--- src/rtl/boot_pkg.sv ---
// Shared types and constants for the instruction-memory boot loader.
package boot_pkg;

  localparam int unsigned BYTE_W = 8;
  localparam int unsigned WORD_W = 32;
  localparam int unsigned LEN_W  = 16;

  localparam logic [BYTE_W-1:0] SYNC_BYTE_DEF = 8'hA5;

  typedef enum logic [2:0] {
    ST_SYNC,
    ST_LEN_LO,
    ST_LEN_HI,
    ST_DATA,
    ST_CHECK,
    ST_DONE,
    ST_ERROR
  } state_e;

endpackage

--- src/rtl/module_boot_loader_if.sv ---
// Byte-stream input, instruction RAM write port and status of the boot loader.
interface module_boot_loader_if #(
  parameter int unsigned ADDR_W = 10
);

  logic              boot_i;
  logic [7:0]        rx_data_i;
  logic              rx_valid_i;
  logic              rx_ready_o;
  logic              imem_we_o;
  logic [ADDR_W-1:0] imem_addr_o;
  logic [31:0]       imem_wdata_o;
  logic              core_rst_o;
  logic              busy_o;
  logic              done_o;
  logic              error_o;

  // Loader side
  modport slave (
    input  boot_i, rx_data_i, rx_valid_i,
    output rx_ready_o, imem_we_o, imem_addr_o, imem_wdata_o,
           core_rst_o, busy_o, done_o, error_o
  );

  // Byte source / system side
  modport master (
    output boot_i, rx_data_i, rx_valid_i,
    input  rx_ready_o, imem_we_o, imem_addr_o, imem_wdata_o,
           core_rst_o, busy_o, done_o, error_o
  );

endinterface

--- src/rtl/module_byte_packer.sv ---
// Assembles four bytes (LSB first) into a 32-bit word with a one-cycle word pulse.
module module_byte_packer
  import boot_pkg::*;
(
  input  logic              clk,
  input  logic              rst,
  input  logic              clear,
  input  logic              byte_valid,
  input  logic [BYTE_W-1:0] byte_data,
  output logic [1:0]        lane,
  output logic              word_valid,
  output logic [WORD_W-1:0] word
);

  logic [3*BYTE_W-1:0] low_q;
  logic [1:0]          lane_q;
  logic                word_valid_q;
  logic [WORD_W-1:0]   word_q;

  // Lane shifter: bytes 0..2 are held, byte 3 completes the word
  always_ff @(posedge clk or posedge rst) begin
    if (rst) begin
      low_q        <= '0;
      lane_q       <= '0;
      word_valid_q <= 1'b0;
      word_q       <= '0;
    end else begin
      word_valid_q <= 1'b0;
      if (clear) begin
        lane_q <= '0;
        low_q  <= '0;
      end else if (byte_valid) begin
        case (lane_q)
          2'd0: low_q[7:0]   <= byte_data;
          2'd1: low_q[15:8]  <= byte_data;
          2'd2: low_q[23:16] <= byte_data;
          default: begin
            word_q       <= {byte_data, low_q};
            word_valid_q <= 1'b1;
          end
        endcase
        lane_q <= lane_q + 2'd1;
      end
    end
  end

  assign lane       = lane_q;
  assign word_valid = word_valid_q;
  assign word       = word_q;

endmodule

--- src/rtl/module_boot_loader.sv ---
// Frame parser that fills instruction RAM and holds the core in reset until a good frame.
module module_boot_loader
  import boot_pkg::*;
#(
  parameter int unsigned       ADDR_W      = 10,
  parameter logic [BYTE_W-1:0] SYNC_BYTE   = SYNC_BYTE_DEF,
  parameter int unsigned       TIMEOUT_CYC = 1_000_000
) (
  input  logic                 clk_i,
  input  logic                 rst_i,
  module_boot_loader_if.slave  bus
);

  localparam int unsigned TO_W  = $clog2(TIMEOUT_CYC + 1);
  localparam int unsigned IDX_W = ADDR_W + 1;
  localparam int unsigned DEPTH = 32'd1 << ADDR_W;

  state_e             state_q, state_d;
  logic [BYTE_W-1:0]  chk_q, chk_d;
  logic [LEN_W-1:0]   len_q, len_d;
  logic [IDX_W-1:0]   idx_q, idx_d;
  logic [TO_W-1:0]    to_q, to_d;
  logic [ADDR_W-1:0]  addr_q, addr_d;
  logic               ready_q, ready_d;
  logic               core_rst_q, core_rst_d;
  logic               busy_q, busy_d;
  logic               done_q, done_d;
  logic               error_q, error_d;

  logic               accept_c;
  logic               in_frame_c;
  logic               pack_clear_c;
  logic               pack_valid_c;
  logic [1:0]         lane;
  logic               word_valid;
  logic [WORD_W-1:0]  word;
  logic [LEN_W-1:0]   len_new_c;

  assign accept_c     = bus.rx_valid_i & ready_q;
  assign in_frame_c   = (state_q == ST_LEN_LO) || (state_q == ST_LEN_HI) ||
                        (state_q == ST_DATA)   || (state_q == ST_CHECK);
  assign pack_clear_c = accept_c && (state_q == ST_SYNC) && (bus.rx_data_i == SYNC_BYTE);
  assign pack_valid_c = accept_c && (state_q == ST_DATA);
  assign len_new_c    = {bus.rx_data_i, len_q[7:0]};

  module_byte_packer u_packer (
    .clk        (clk_i),
    .rst        (rst_i),
    .clear      (pack_clear_c),
    .byte_valid (pack_valid_c),
    .byte_data  (bus.rx_data_i),
    .lane       (lane),
    .word_valid (word_valid),
    .word       (word)
  );

  // State, datapath and registered-output flops
  always_ff @(posedge clk_i or posedge rst_i) begin
    if (rst_i) begin
      state_q    <= ST_SYNC;
      chk_q      <= '0;
      len_q      <= '0;
      idx_q      <= '0;
      to_q       <= '0;
      addr_q     <= '0;
      ready_q    <= 1'b1;
      core_rst_q <= 1'b1;
      busy_q     <= 1'b0;
      done_q     <= 1'b0;
      error_q    <= 1'b0;
    end else begin
      state_q    <= state_d;
      chk_q      <= chk_d;
      len_q      <= len_d;
      idx_q      <= idx_d;
      to_q       <= to_d;
      addr_q     <= addr_d;
      ready_q    <= ready_d;
      core_rst_q <= core_rst_d;
      busy_q     <= busy_d;
      done_q     <= done_d;
      error_q    <= error_d;
    end
  end

  // Next-state, checksum/index/timeout update and next registered outputs
  always_comb begin
    state_d = state_q;
    chk_d   = chk_q;
    len_d   = len_q;
    idx_d   = idx_q;
    to_d    = to_q;
    addr_d  = addr_q;

    if (in_frame_c) begin
      to_d = accept_c ? '0 : to_q + TO_W'(1);
    end

    case (state_q)
      ST_SYNC: begin
        if (accept_c && (bus.rx_data_i == SYNC_BYTE)) begin
          chk_d   = '0;
          idx_d   = '0;
          to_d    = '0;
          state_d = ST_LEN_LO;
        end
      end
      ST_LEN_LO: begin
        if (accept_c) begin
          len_d[7:0] = bus.rx_data_i;
          chk_d      = chk_q ^ bus.rx_data_i;
          state_d    = ST_LEN_HI;
        end
      end
      ST_LEN_HI: begin
        if (accept_c) begin
          len_d[15:8] = bus.rx_data_i;
          chk_d       = chk_q ^ bus.rx_data_i;
          if (32'(len_new_c) > DEPTH) begin
            state_d = ST_ERROR;
          end else if (len_new_c == '0) begin
            state_d = ST_CHECK;
          end else begin
            state_d = ST_DATA;
          end
        end
      end
      ST_DATA: begin
        if (accept_c) begin
          chk_d = chk_q ^ bus.rx_data_i;
          if (lane == 2'd3) begin
            addr_d = idx_q[ADDR_W-1:0];
            idx_d  = idx_q + IDX_W'(1);
            if (32'(idx_q) + 32'd1 == 32'(len_q)) begin
              state_d = ST_CHECK;
            end
          end
        end
      end
      ST_CHECK: begin
        if (accept_c) begin
          state_d = (bus.rx_data_i == chk_q) ? ST_DONE : ST_ERROR;
        end
      end
      ST_DONE, ST_ERROR: begin
        if (bus.boot_i) begin
          state_d = ST_SYNC;
        end
      end
      default: state_d = ST_SYNC;
    endcase

    // Idle gap inside a frame aborts it
    if (in_frame_c && !accept_c && (32'(to_q) == TIMEOUT_CYC - 32'd1)) begin
      state_d = ST_ERROR;
    end

    ready_d    = (state_d != ST_DONE) && (state_d != ST_ERROR);
    core_rst_d = (state_d != ST_DONE);
    busy_d     = (state_d != ST_SYNC) && (state_d != ST_DONE) && (state_d != ST_ERROR);
    done_d     = (state_d == ST_DONE);
    error_d    = (state_d == ST_ERROR);
  end

  assign bus.rx_ready_o   = ready_q;
  assign bus.core_rst_o   = core_rst_q;
  assign bus.busy_o       = busy_q;
  assign bus.done_o       = done_q;
  assign bus.error_o      = error_q;
  assign bus.imem_we_o    = word_valid;
  assign bus.imem_addr_o  = addr_q;
  assign bus.imem_wdata_o = word;

endmodule

--- src/flat_wrapper.sv ---
// flat-port wrapper written by rule: the top's interface ports become plain ports
module module_boot_loader_flat import boot_pkg::*;
#(
  parameter int unsigned       ADDR_W      = 10,
  parameter logic [BYTE_W-1:0] SYNC_BYTE   = SYNC_BYTE_DEF,
  parameter int unsigned       TIMEOUT_CYC = 1_000_000
)
  (clk_i, rst_i, bus_boot_i, bus_rx_data_i, bus_rx_valid_i, bus_rx_ready_o, bus_imem_we_o, bus_imem_addr_o, bus_imem_wdata_o, bus_core_rst_o, bus_busy_o, bus_done_o, bus_error_o);
  module_boot_loader_if #(.ADDR_W(ADDR_W)) bus_i ();
  input  logic clk_i;
  input  logic rst_i;
  input wire logic [$bits(bus_i.boot_i)-1:0] bus_boot_i;
  input wire logic [$bits(bus_i.rx_data_i)-1:0] bus_rx_data_i;
  input wire logic [$bits(bus_i.rx_valid_i)-1:0] bus_rx_valid_i;
  output wire logic [$bits(bus_i.rx_ready_o)-1:0] bus_rx_ready_o;
  output wire logic [$bits(bus_i.imem_we_o)-1:0] bus_imem_we_o;
  output wire logic [$bits(bus_i.imem_addr_o)-1:0] bus_imem_addr_o;
  output wire logic [$bits(bus_i.imem_wdata_o)-1:0] bus_imem_wdata_o;
  output wire logic [$bits(bus_i.core_rst_o)-1:0] bus_core_rst_o;
  output wire logic [$bits(bus_i.busy_o)-1:0] bus_busy_o;
  output wire logic [$bits(bus_i.done_o)-1:0] bus_done_o;
  output wire logic [$bits(bus_i.error_o)-1:0] bus_error_o;
  assign bus_i.boot_i = bus_boot_i;
  assign bus_i.rx_data_i = bus_rx_data_i;
  assign bus_i.rx_valid_i = bus_rx_valid_i;
  assign bus_rx_ready_o = bus_i.rx_ready_o;
  assign bus_imem_we_o = bus_i.imem_we_o;
  assign bus_imem_addr_o = bus_i.imem_addr_o;
  assign bus_imem_wdata_o = bus_i.imem_wdata_o;
  assign bus_core_rst_o = bus_i.core_rst_o;
  assign bus_busy_o = bus_i.busy_o;
  assign bus_done_o = bus_i.done_o;
  assign bus_error_o = bus_i.error_o;
  module_boot_loader #(.ADDR_W(ADDR_W), .SYNC_BYTE(SYNC_BYTE), .TIMEOUT_CYC(TIMEOUT_CYC)) u_core (.clk_i(clk_i), .rst_i(rst_i), .bus(bus_i));
endmodule
--- config.mk ---
export PLATFORM = asap7
export DESIGN_NAME = module_boot_loader_flat
export DESIGN_NICKNAME = d
export VERILOG_FILES = /design/src/rtl/boot_pkg.sv /design/src/rtl/module_boot_loader_if.sv /design/src/rtl/module_byte_packer.sv /design/src/rtl/module_boot_loader.sv /design/src/flat_wrapper.sv
export SDC_FILE = /design/constraint.sdc
export NUM_CORES = 1
export LEC_CHECK = 0
export ABC_AREA = 1
export BUFFER_PORTS_ARGS = -buffer_cell BUFx2_ASAP7_75t_R
export CAP_MARGIN = 10
export CORE_MARGIN = 1
export CORE_UTILIZATION = 49
export CORNER = BC
export DETAILED_ROUTE_END_ITERATION = 7
export GPL_TIMING_DRIVEN = 0
export PLACE_DENSITY = 0.67
export SETUP_SLACK_MARGIN = 10.0
export SLEW_MARGIN = 20
export SYNTH_ARGS = -nofsm -noshare
export SYNTH_HDL_FRONTEND = slang
export SYNTH_SLANG_ARGS = --single-unit
--- constraint.sdc ---
# times in ps, capacitances in fF
create_clock -name clk_i -period 769 [get_ports clk_i]
set_clock_uncertainty 20 [all_clocks]
set_input_delay 153.8 -clock clk_i [delete_from_list [all_inputs] [get_ports clk_i]]
set_output_delay 153.8 -clock clk_i [all_outputs]
set_load 2 [all_outputs]
## Word level (Yosys, flattened, before mapping)

Cells that the tools add are included.
Widths: inputs -> output; s select.

- Bits in registers: 132
- Input bits: 12

- Add/subtract/negate cells: 4
- Magnitude comparators: 1
- Eq/ne operators: 21
- Multiplexer cells: 34
- Bitwise gates (word level): 4
- Reductions and logical operators: 35

Operators by type and width:

| cell | number |
|---|---|
| $mux 20 | 4 |
| $mux 24 | 2 |
| $mux 8 | 5 |
| $mux 11 | 3 |
| $mux 3 | 11 |
| $eq 32x16->1 | 1 |
| $pmux 11 s2 | 1 |
| $add 20x1->20 const B | 1 |
| $eq 20x20->1 const B | 1 |
| $pmux 3 s6 | 1 |
| $gt 16x11->1 const B | 1 |
| $logic_not 16->1 | 1 |
| $pmux 8 s2 | 1 |
| $eq 3x3->1 const B | 5 |
| $add 11x1->12 const B | 1 |
| $reduce_bool 2->1 | 6 |
| $add 11x1->11 const B | 1 |
| $reduce_and 2->1 | 5 |
| $logic_and 1x1->1 | 9 |
| $reduce_and 3->1 | 3 |
| $eq 8x8->1 | 1 |
| $eq 8x8->1 const B | 1 |
| $xor 8x8->8 | 1 |
| $eq 3x2->1 const B | 2 |
| other kinds (19) | 31 |

## Longest topological paths before layout

Gate-level depths: netlist (run 1).

- Depth in word-level cells: 10
- Gate-level depth with buffers: 15

## Hierarchy

A second synthesis (run 1) with hierarchy kept.

- Cell total of the unflattened synthesis: 861
- Area, all modules: 119.177 µm²

Modules (own cells, without submodules):

| module | instances | cells an instance | area an instance (µm²) |
|---|---|---|---|
| module_boot_loader | 1 | 545 | 71.194 |
| module_byte_packer | 1 | 316 | 47.983 |

## Worst setup path after synthesis (run 1)

Ideal clock, no wire load.

- Kind: input to register
- Start point: input bus_rx_valid_i
- End point: register u_core.to_q[8]
- Arrival time: 332.5 ps
- Required time: 734.0 ps
- Path slack: 401.5 ps
- Stages: 11
- Cell sequence: NAND2x1 -> INVx1 -> AND5x1 -> NAND2x2 -> INVx2 -> NOR2x2 -> INVx3 -> NOR2x1 -> INVx2 -> AO21x1 -> NOR2x1

- Word-level cells in the longest chain between the ends: 5
- Elaborated cells between the ends (all ways): 6

RTL lines:

| element | line | text |
|---|---|---|
| from (decl) | flat_wrapper.sv:14 | `input wire logic [$bits(bus_i.rx_valid_i)-1:0] bus_rx_valid_i;` |
| $and 1x1->1 * | module_boot_loader.sv:39 | `assign accept_c = bus.rx_valid_i & ready_q;` |
| $mux 20 | module_boot_loader.sv:96 | `to_d = accept_c ? '0 : to_q + TO_W'(1);` |
| $mux 20 | module_boot_loader.sv:95 | `if (in_frame_c) begin` |
| $mux 20 | module_boot_loader.sv:101 | `if (accept_c && (bus.rx_data_i == SYNC_BYTE)) begin` |
| $mux 20 * | module_boot_loader.sv:99 | `case (state_q)` |
| via u_core.to_d[8] | module_boot_loader.sv:22 | `logic [TO_W-1:0] to_q, to_d;` |
| to (signal assigned) | module_boot_loader.sv:76 | `to_q <= to_d;` |
| to (decl) | module_boot_loader.sv:22 |  |

Mark *: on every way through the listed nets, which the timed path passes. The rest lies on a longest branch.
A chain may end at the register's enable or synchronous reset.

## Worst setup path in the final report (run 1)

Same ends and word-level chain as after synthesis.

==> results of run 1 <==
[report_power, final]
| part | total (mW) | switching, mW | internal, mW |
|---|---|---|---|
| clock network | 0.271 | 0.119 | 0.153 |
| logic | 0.200 | 0.113 | 0.0873 |
| registers | 0.279 | 0.0329 | 0.246 |
[layout make-up]
class / instances / area (um2)
inverter: 128 / 5.77
clock inverter: 12 / 1.56
clock buffer: 20 / 3.91
multi-input combinational: 459 / 46.2
buffer: 29 / 2.13
tie: 132 / 5.77
fill: 1162 / 84.5
sequential: 132 / 50.0
timing repair buffer: 56 / 4.83
tap: 106 / 3.09
[how the worst max path moves through the flow]
| stage | slack (ps) | startpoint | endpoint |
|---|---|---|---|
| 2_1_floorplan | 251 | rst_i | u_core.bus.core_rst_o |
| 3_3_place_gp | 154 | rst_i | u_core.bus.rx_ready_o |
| 3_5_place_dp | 358 | bus_rx_valid_i | u_core.to_q[8] |
| 4_1_cts | 417 | bus_rx_valid_i | u_core.to_q[8] |
| 5_1_grt | 406 | bus_rx_valid_i | u_core.to_q[8] |
| 6_report | 412 | bus_rx_valid_i | u_core.to_q[8] |
[routing by layer]
metal | share of wire, % | global-route usage (%)
M2 | 43 | 20.7
M6 | 0 | 0
M3 | 49 | 16.1
M7 | 0 | 0
M5 | 2.0 | 2.32
M4 | 6.6 | 2.00
[placed cells by master, fill, tap and decap left out, types with 6 or more instances in the layout]
| cell type | instances |
|---|---|
| NAND2x1 | 59 |
| TIEHIx1 | 132 |
| AO32x1 | 7 |
| DFFASRHQNx1 | 132 |
| BUFx10 | 16 |
| OR4x1 | 6 |
| AND3x1 | 28 |
| AND2x2 | 27 |
| OR3x1 | 10 |
| XOR2x2 | 23 |
| AO21x1 | 71 |
| INVx3 | 6 |
| INVx1 | 119 |
| AND4x1 | 12 |
| OA21x2 | 32 |
| AOI21x1 | 16 |
| INVx2 | 6 |
| BUFx2 | 82 |
| NOR2x1 | 106 |
| OAI21x1 | 20 |
| NAND3x1 | 12 |
[through the flow]
step                util (%)  std cells  area [um2]  hold WS [ps]
floorplan                  -        880         110          18.1
global placement        56.2       1039         117          18.9
detailed placement      56.7       1042         118          19.5
CTS                     59.3       1074         123          19.7
global route            59.3       1074         123          21.3
finish                  59.3       1074         123          19.6
[kinds of logic after synthesis]
family / synth area share, %
compound gates: 14.8
xor+xnor: 4.49
buf+inv: 7.56
flops: 48.0
other cells: 0.0420
simple gates: 25.1
[flip-flops by register name, summed over array words and instances (netlist names)]
signal,cells
u_core.u_packer.word,32
u_core.u_packer.low_q,24
u_core.to_q,20
u_core.len_q,16
u_core.idx_q,11
u_core.bus.imem_addr_o,10
u_core.chk_q,8
u_core.state_q,3
u_core.u_packer.lane,2
u_core.bus.busy_o,1
u_core.bus.core_rst_o,1
u_core.bus.done_o,1
u_core.bus.error_o,1
u_core.bus.rx_ready_o,1
u_core.u_packer.word_valid,1
[worst max-delay path, delay by kind of cell]
kind / cells / cell delay [ps]
AND/OR/NAND/NOR: 6 / 121
buffers and inverters: 5 / 77
AO/OA/AOI/OAI: 1 / 21
==> results.cfg, run 1 <==
[grt]
grt_util_all_layers_pct = 8.36
number_of_global_route_vias_before_repair = 6223
grt_max_degree = 47
globalRoute.totalOverflow = 0
global_route_wire_length_before_repair_um = 3010

[critical_path]
critical_path.max_stage_delay_ps = 27
crit_slowest_cell = AND5x1
worst_setup_path_start_kind = input port
timing.rr.start = u_core.idx_q[0]
register_to_register_path_depth = 12
type_of_the_worst_setup_path = input port to flip-flop
worstReg2RegEnd = u_core.bus.busy_o
rrSetupSlack_ps = 453
timing.critical_path.arrival_ps = 381
critical_path.cell_chain = BUFx2, NAND2x1, INVx1, AND5x1, NAND2x2, INVx2, NOR2x2, INVx3, NOR2x1, INVx2, AO21x1, NOR2x1
endpoint_kind = flip-flop
cp_max_fo = 9
worstPathRequired_ps = 792

[min_path]
worstHoldPathCells = 1
min_path_type = flip-flop to flip-flop
hp-start = u_core.chk_q[7]
terminating_pin_of_the_worst_hold_path = u_core.chk_q[7]

[floorplanning]
fp-row-count = 53
top_level_ports = 60
placeableCoreArea_um2 = 208
initial_core_util_pct = 50.1
floorplan.die.width_um = 16.6
dieArea_um2 = 275
die_height_um = 16.6

[timing]
setup_viol = 0
max_freq_ghz = 2.80
final.min_clock_period_ps = 357
period_share_pct = 46.5
final_max_slew_viol_count = 0
max_slew_margin_pct = 78.1
final_hold_viol_count = 0
grt_setup_unrepaired = false
final.setup.worst_slack_ps = 412
tightestPinTransition_ps = 70.2
finalSetupTns_ps = 0

[clocking]
clock_tree.buffer_depth = 2
clkTransAtPathRegs_ps = 11
number_of_buffers_created_by_cts = 17
cts_tree = done
cts.sink_count = 132
clock-root-buffer = BUFx4
postCtsSetupBuffers = 0
ctsHoldBuffers = 0
worstSkewPairLatency_ps = 63
cts.htree.levels = 4
cts_repair_resize_count = 0

[detailed_routing]
routedLengthm2_um = 792
wl_m3_um = 903
m4_wirelength_um = 123
detail_route.drc_violations = 0
ant_nets = 0
drt_first_pass_iters = 4
post_drt_via_cell_ratio = 6.38
via_count = 6847
wirelength_um = 1860
wl_per_cell_um = 1.73
drt_first_iter_violations = 117

[placed_design]
port-buffer-count = 53
place.gp.congestion = 0.537
pre_cts_ws_ps = 358
place_hpwl_um = 1380

[pwr]
final_total_pwr_mw = 0.751
total_power_per_unit_cell_area_nw_per_um2 = 6090
power.ir.vdd_worst_mv = 2.16
power_leakage_nw = 66.1

[finish]
layout-drive-gt1-share_pct = 23.1
synthToLayoutAreaGrowth_pct = 18.4
antenna_cells_inserted = 0
finalNetCount = 967

[yosys]
synth_seq_area_share_pct = 48.0
yosysWarnings = 1
synthFlopType = DFFASRHQNx1
synth_top_area_share_pct = 48.0
count_of_mapped_cells_out_of_synthesis = 749
post-synth-top-area-cell = DFFASRHQNx1
postSynthAreaPerCell_um2 = 0.139
synth.ff_latch_count = 132
async_sr_flop_fraction_pct = 100
post-synth-top-count-cell = DFFASRHQNx1
yosysUniqueCellTypes = 34
syn-cell-area_um2 = 104
synth.top_cells.by_area = DFFASRHQNx1 48%, NOR2x1 8.9%, AO21x1 6.0%
yosys-top-cells-count = 132 x DFFASRHQNx1, 120 x INVx1, 106 x NOR2x1

[status]
run_status = finished, final reports clean

[flow_run]
max_capacitance_violation_total = 0
(Power assumes the default switching activity.)
==> run 2: changes to the inputs <==
- ABC_AREA: 1 -> 0
- PLACE_DENSITY: 0.67 -> 0.7
- clock period: 769 -> 325 ps (I/O delays scaled with it)
==> run 2 against run 1 <==
Net effect: clock power grew 140%; sequential cell count unchanged; largest cell class unchanged; synthesized cell count is 11% lower; power increased to 3.2 times the previous value; first-iteration DRC count increased by 30%; highest routed layer unchanged; final cell count is 6.5% lower; largest power group is now combinational cells; critical path type is now flip-flop to flip-flop; routed wire length is 3.1% higher.
==> results.cfg, run 2 <==
[clocking]
number_of_buffers_created_by_cts = 17
clock-root-buffer = BUFx4
worstSkewPairLatency_ps = 62
clock_tree.buffer_depth = 2
clkTransAtPathRegs_ps = 12
cts.htree.levels = 4
cts.sink_count = 132
cts_tree = done

[status]
run_status = finished, final reports clean

[detailed_routing]
m4_wirelength_um = 154
post_drt_via_cell_ratio = 6.76
ant_nets = 0
wl_m3_um = 984
wirelength_um = 1910
via_count = 6783
routedLengthm2_um = 723
wl_per_cell_um = 1.91
drt_first_iter_violations = 152
drt_first_pass_iters = 4
detail_route.drc_violations = 0

[finish]
largest_register_ffs = 32
finalNetCount = 899
layout-drive-gt1-share_pct = 34.2
finalInstanceArea_um2 = 119
final_core_utilization_pct = 59.8
most_frequent_cells_in_the_layout = 132 x DFFASRHQNx1, 132 x TIEHIx1, 98 x BUFx2, 98 x NAND2x1, 86 x OA21x2
antenna_cells_inserted = 0
synthToLayoutAreaGrowth_pct = 19.8

[timing]
final_max_slew_viol_count = 0
grt_setup_unrepaired = false
setup_viol = 0
final_hold_viol_count = 0
period_share_pct = 96.3
final.min_clock_period_ps = 313
max_slew_margin_pct = 78.5
max_freq_ghz = 3.19
tightestPinTransition_ps = 68.8
final.setup.worst_slack_ps = 12.0

[yosys]
yosysWarnings = 1
synthFlopType = DFFASRHQNx1
synth_top_area_share_pct = 50.3
synth_seq_area_share_pct = 50.3
syn-cell-area_um2 = 99.5
postSynthAreaPerCell_um2 = 0.149
post-synth-top-area-cell = DFFASRHQNx1
post-synth-top-count-cell = DFFASRHQNx1
yosysUniqueCellTypes = 35
yosys-top-cells-count = 132 x DFFASRHQNx1, 98 x NAND2x1, 86 x OA21x2
count_of_mapped_cells_out_of_synthesis = 670
async_sr_flop_fraction_pct = 100
synth.ff_latch_count = 132
synth.top_cells.by_area = DFFASRHQNx1 50%, OA21x2 8.8%, NAND2x1 8.6%

[grt]
grt_max_degree = 61
grt_util_all_layers_pct = 9.12
number_of_global_route_vias_before_repair = 6284
global_route_wire_length_before_repair_um = 3110
globalRoute.totalOverflow = 0

[critical_path]
type_of_the_worst_setup_path = flip-flop to flip-flop
worstPathRequired_ps = 352
cp_max_fo = 8
timing.critical_path.arrival_ps = 340
worst_setup_path_start_kind = flip-flop
endpoint_kind = flip-flop

[floorplanning]
placeableCoreArea_um2 = 199
initial_core_util_pct = 49.9
die_height_um = 16.3
fp-row-count = 52
top_level_ports = 60
floorplan.die.width_um = 16.3
dieArea_um2 = 264

[placed_design]
place_hpwl_um = 1370
place_area_um2 = 113
pre_cts_ws_ps = -1.27
place.gp.congestion = 0.565
port-buffer-count = 58

[pwr]
power_leakage_nw = 65.9
total_power_per_unit_cell_area_nw_per_um2 = 20300
power.ir.vdd_worst_mv = 5.74

[flow_run]
max_capacitance_violation_total = 0

[min_path]
min_path_type = input port to asynchronous set/reset pin
-- run 2: kinds of logic (layout without fill, tap and decap cells) --
kind of cell	after synthesis	in the layout	synth area share, %
fa+ha+maj	1	1	0.132
simple gates	233	233	21.5
xor+xnor	29	29	4.69
flops	132	132	50.3
buf+inv	119	218	6.67
compound gates	155	155	16.7
other cells	1	132	0.0440
-- run 2: path summary, 6_finish.rpt --
path / from / end / slack (ps) / cells after the start
min reg2reg: u_core.chk_q[5] / u_core.chk_q[5] / 24 / 1
max in group asynchronous: rst_i / u_core.idx_q[6] / 187 / 5
max reg2reg: u_core.idx_q[2] / u_core.bus.busy_o / 12 / 10
max: u_core.idx_q[2] / u_core.bus.busy_o / 12 / 10
min: rst_i / u_core.to_q[2] / 7 / 3
min in group clk_i: bus_rx_data_i[1] / u_core.u_packer.low_q[17] / 16 / 2
-- run 2: cell type report --
cell class | instances | area (um2)
fillers | 1119 | 80.2
flip-flops and latches | 132 | 50.0
multi-input cells | 418 | 42.8
tie cells | 132 | 5.77
repair buffers | 67 | 5.47
clock buffers | 20 | 4.01
plain buffers | 44 | 3.40
inverters | 75 | 3.34
well taps | 104 | 3.03
clock inverters | 12 | 1.31
-- run 2: per-stage QoR --
stage	total power [mW]	std cells	setup TNS [ps]	hold WS, ps
after floorplan	1.62	801	0	20.7
after global placement	1.76	963	0	21.6
after detailed placement	1.77	965	-1.87	23.5
after CTS	2.42	1002	0	6.94
after global routing	2.50	1004	0	4.75
final	2.42	1004	0	6.55
-- run 2: power breakdown --
part           internal [mW]  switching [mW]  leakage (nW)
Clock                  0.369           0.275          4.66
Sequential             0.732           0.113          15.0
Combinational          0.483           0.446          46.3
Total                   1.58           0.834          65.9
-- run 2: worst max-delay path, cell delays in order, from the launching register on --
cell         delay, ps
DFFASRHQNx1         43
BUFx6f              19
OR5x1               33
BUFx3               17
OR5x1               34
XNOR2x2             22
AND5x1              29
AND3x1              20
OR3x1               13
BUFx2               21
XNOR2x2             23
-- run 2: routing by layer --
metal	track usage [%]	part of all wire, %	up-vias
M1	-	-	2529
M2	21.3	38	3876
M3	18.5	51	326
M4	2.34	8.0	52
M5	2.46	2.7	0
M6	0	0	0
M7	0	0	-
-- run 2: what timing repair did --
item                                    CTS  global route
endpoints found under the setup margin    6             4
setup buffers                             4             2
cloned                                    0             0
endpoints found under the hold margin    29             0
resized for setup                         0             1
hold buffers                              1             0
pin swaps                                 2             2
==> run 3: changes to the inputs <==
- HOLD_SLACK_MARGIN: not set -> 6.0
- PLACE_DENSITY: 0.7 -> 0.78
- RECOVER_POWER: not set -> 100
==> run 3 against run 2 <==
Net effect: count of clock-buffer cells in the layout increased by 3; power is 1.1% higher; die area unchanged; core utilization fell by 0.15 points; sequential share of layout area grew 0.11 points; final cell count rose by 0.30%; setup slack gained 1.3 ps; routed wire length decreased by 4.2%; final area fell by 0.26%; critical path type unchanged; critical endpoint unchanged.
==> results.cfg, run 3 (synthesis gave the netlist of run 2 again) <==
[status]
run_status = finished, final reports clean

[min_path]
hp-start = bus_rx_data_i[1]
terminating_pin_of_the_worst_hold_path = u_core.u_packer.low_q[9]
worstHoldPathCells = 2
min_path_type = input port to flip-flop

[detailed_routing]
drt_first_iter_violations = 173
drt_first_pass_iters = 4
wirelength_um = 1830
ant_nets = 0
detail_route.drc_violations = 0
wl_per_cell_um = 1.82
post_drt_via_cell_ratio = 6.71
via_count = 6761

[grt]
global_route_wire_length_before_repair_um = 2980
grt_max_degree = 54
globalRoute.totalOverflow = 0
number_of_global_route_vias_before_repair = 6170
grt_util_all_layers_pct = 8.68

[critical_path]
timing.rr.start = u_core.idx_q[1]
worst_setup_path_start_kind = flip-flop
endpoint_kind = flip-flop
crit_slowest_cell = DFFASRHQNx1
register_to_register_path_depth = 10
worstReg2RegEnd = u_core.bus.busy_o
type_of_the_worst_setup_path = flip-flop to flip-flop
crit_buf_inv = 3
critical_path.max_stage_delay_ps = 38
cp_max_fo = 8
timing.critical_path.arrival_ps = 339
cp.depth = 10
rrSetupSlack_ps = 13
worstPathRequired_ps = 352
critical_path.cell_chain = BUFx2, OR5x1, BUFx3, OR3x1, XNOR2x2, AND5x1, AND3x1, OR3x1, BUFx2, XNOR2x2
critical_path.top_delay_family = simple AND/OR/NAND/NOR gates

[timing]
final_max_slew_viol_count = 0
grt_setup_unrepaired = false
finalSetupTns_ps = 0
setup_viol = 0
final_hold_viol_count = 0
final.setup.worst_slack_ps = 13.3
period_share_pct = 95.9
final.min_clock_period_ps = 312
max_slew_margin_pct = 28.7
tightestPinTransition_ps = 228
max_freq_ghz = 3.21

[finish]
finalNetCount = 903
final-instance-count-excl-fill = 1007
layout-drive-gt1-share_pct = 34.1
multi_input_gate_area_in_the_final_layout_um2 = 42.7
synthToLayoutAreaGrowth_pct = 19.4
final-seq-area_um2 = 50.0
filler_cell_count = 1048
most_frequent_cells_in_the_layout = 132 x DFFASRHQNx1, 132 x TIEHIx1, 103 x BUFx2
finalInstanceArea_um2 = 119
antenna_cells_inserted = 0
largest_register_ffs = 32

[pwr]
final_total_pwr_mw = 2.44
sw_frac_of_total_pct = 33.3
pwr-share-comb_pct = 37.7
power_leakage_nw = 65.8
power.clock.fraction_pct = 27.7
p_seq_share_pct = 34.6
total_power_per_unit_cell_area_nw_per_um2 = 20600
power.ir.vdd_worst_mv = 5.24
cell_internal_pwr_mw = 1.63
power.switching_mw = 0.813

[clocking]
cts_tree = done
clock-root-buffer = BUFx4
clock_tree.buffer_depth = 2
cts.htree.levels = 4
cts.sink_count = 132
number_of_buffers_created_by_cts = 17
clkTransAtPathRegs_ps = 12
worstSkewPairLatency_ps = 64

[floorplanning]
die_height_um = 16.3
fp-row-count = 52
placeableCoreArea_um2 = 199
top_level_ports = 60
floorplan.die.width_um = 16.3
dieArea_um2 = 264
initial_core_util_pct = 49.9

[placed_design]
place_area_um2 = 113
port-buffer-count = 58
pre_cts_ws_ps = 1.38
place_hpwl_um = 1300
place.detailed.instances = 965
place.gp.congestion = 0.560

[flow_run]
max_capacitance_violation_total = 0
[run 3: metal layers]
metal | GRT usage (%) | vias to the layer above | routed length [um]
M7 | 0 | - | 0
M6 | 0 | 0 | 0
M5 | 2.53 | 0 | 49
M4 | 2.31 | 48 | 185
M3 | 17.2 | 400 | 907
M2 | 20.6 | 3776 | 691
M1 | - | 2537 | -
[run 3: repair_timing]
action	4_1_cts	5_1_grt
gates resized for setup	0	0
hold buffers	1	1
endpoints found under the hold margin	36	2
pin swaps	1	2
setup buffers	3	6
cloned	0	0
setup endpoints to repair	4	4
[run 3: power by group through the flow]
stage | Sequential (mW) | Combinational (mW) | Clock, mW
after floorplan | 0.847 | 0.769 | 0
after global placement | 0.861 | 0.894 | 0
after detailed placement | 0.859 | 0.906 | 0
after CTS | 0.846 | 0.918 | 0.681
after global routing | 0.853 | 0.962 | 0.702
final | 0.845 | 0.920 | 0.678
[run 3: final cells by class]
class	count	share of cell area [%]
buffer	44	2.80
clock buffer	23	3.91
clock inverter	8	0.613
inverter	75	2.76
multi-input combinational	418	36.0
sequential	132	42.1
tap	104	2.55
tie	132	4.86
timing repair buffer	71	4.45
[run 3: worst max path at each step]
stage | from | end | slack (ps)
2_1_floorplan | u_core.state_q[2] | u_core.to_q[19] | 17
3_3_place_gp | u_core.state_q[2] | u_core.to_q[19] | 2
3_5_place_dp | u_core.state_q[2] | u_core.to_q[19] | 1
4_1_cts | u_core.idx_q[4] | u_core.bus.busy_o | 13
5_1_grt | u_core.state_q[1] | u_core.to_q[19] | 6
6_report | u_core.idx_q[1] | u_core.bus.busy_o | 13
[run 3: through the flow]
step	utilization (%)	hold WS, ps
floorplan	-	20.7
global placement	56.4	21.8
detailed placement	56.8	22.3
CTS	59.6	7.10
global route	59.6	12.2
finish	59.6	12.7
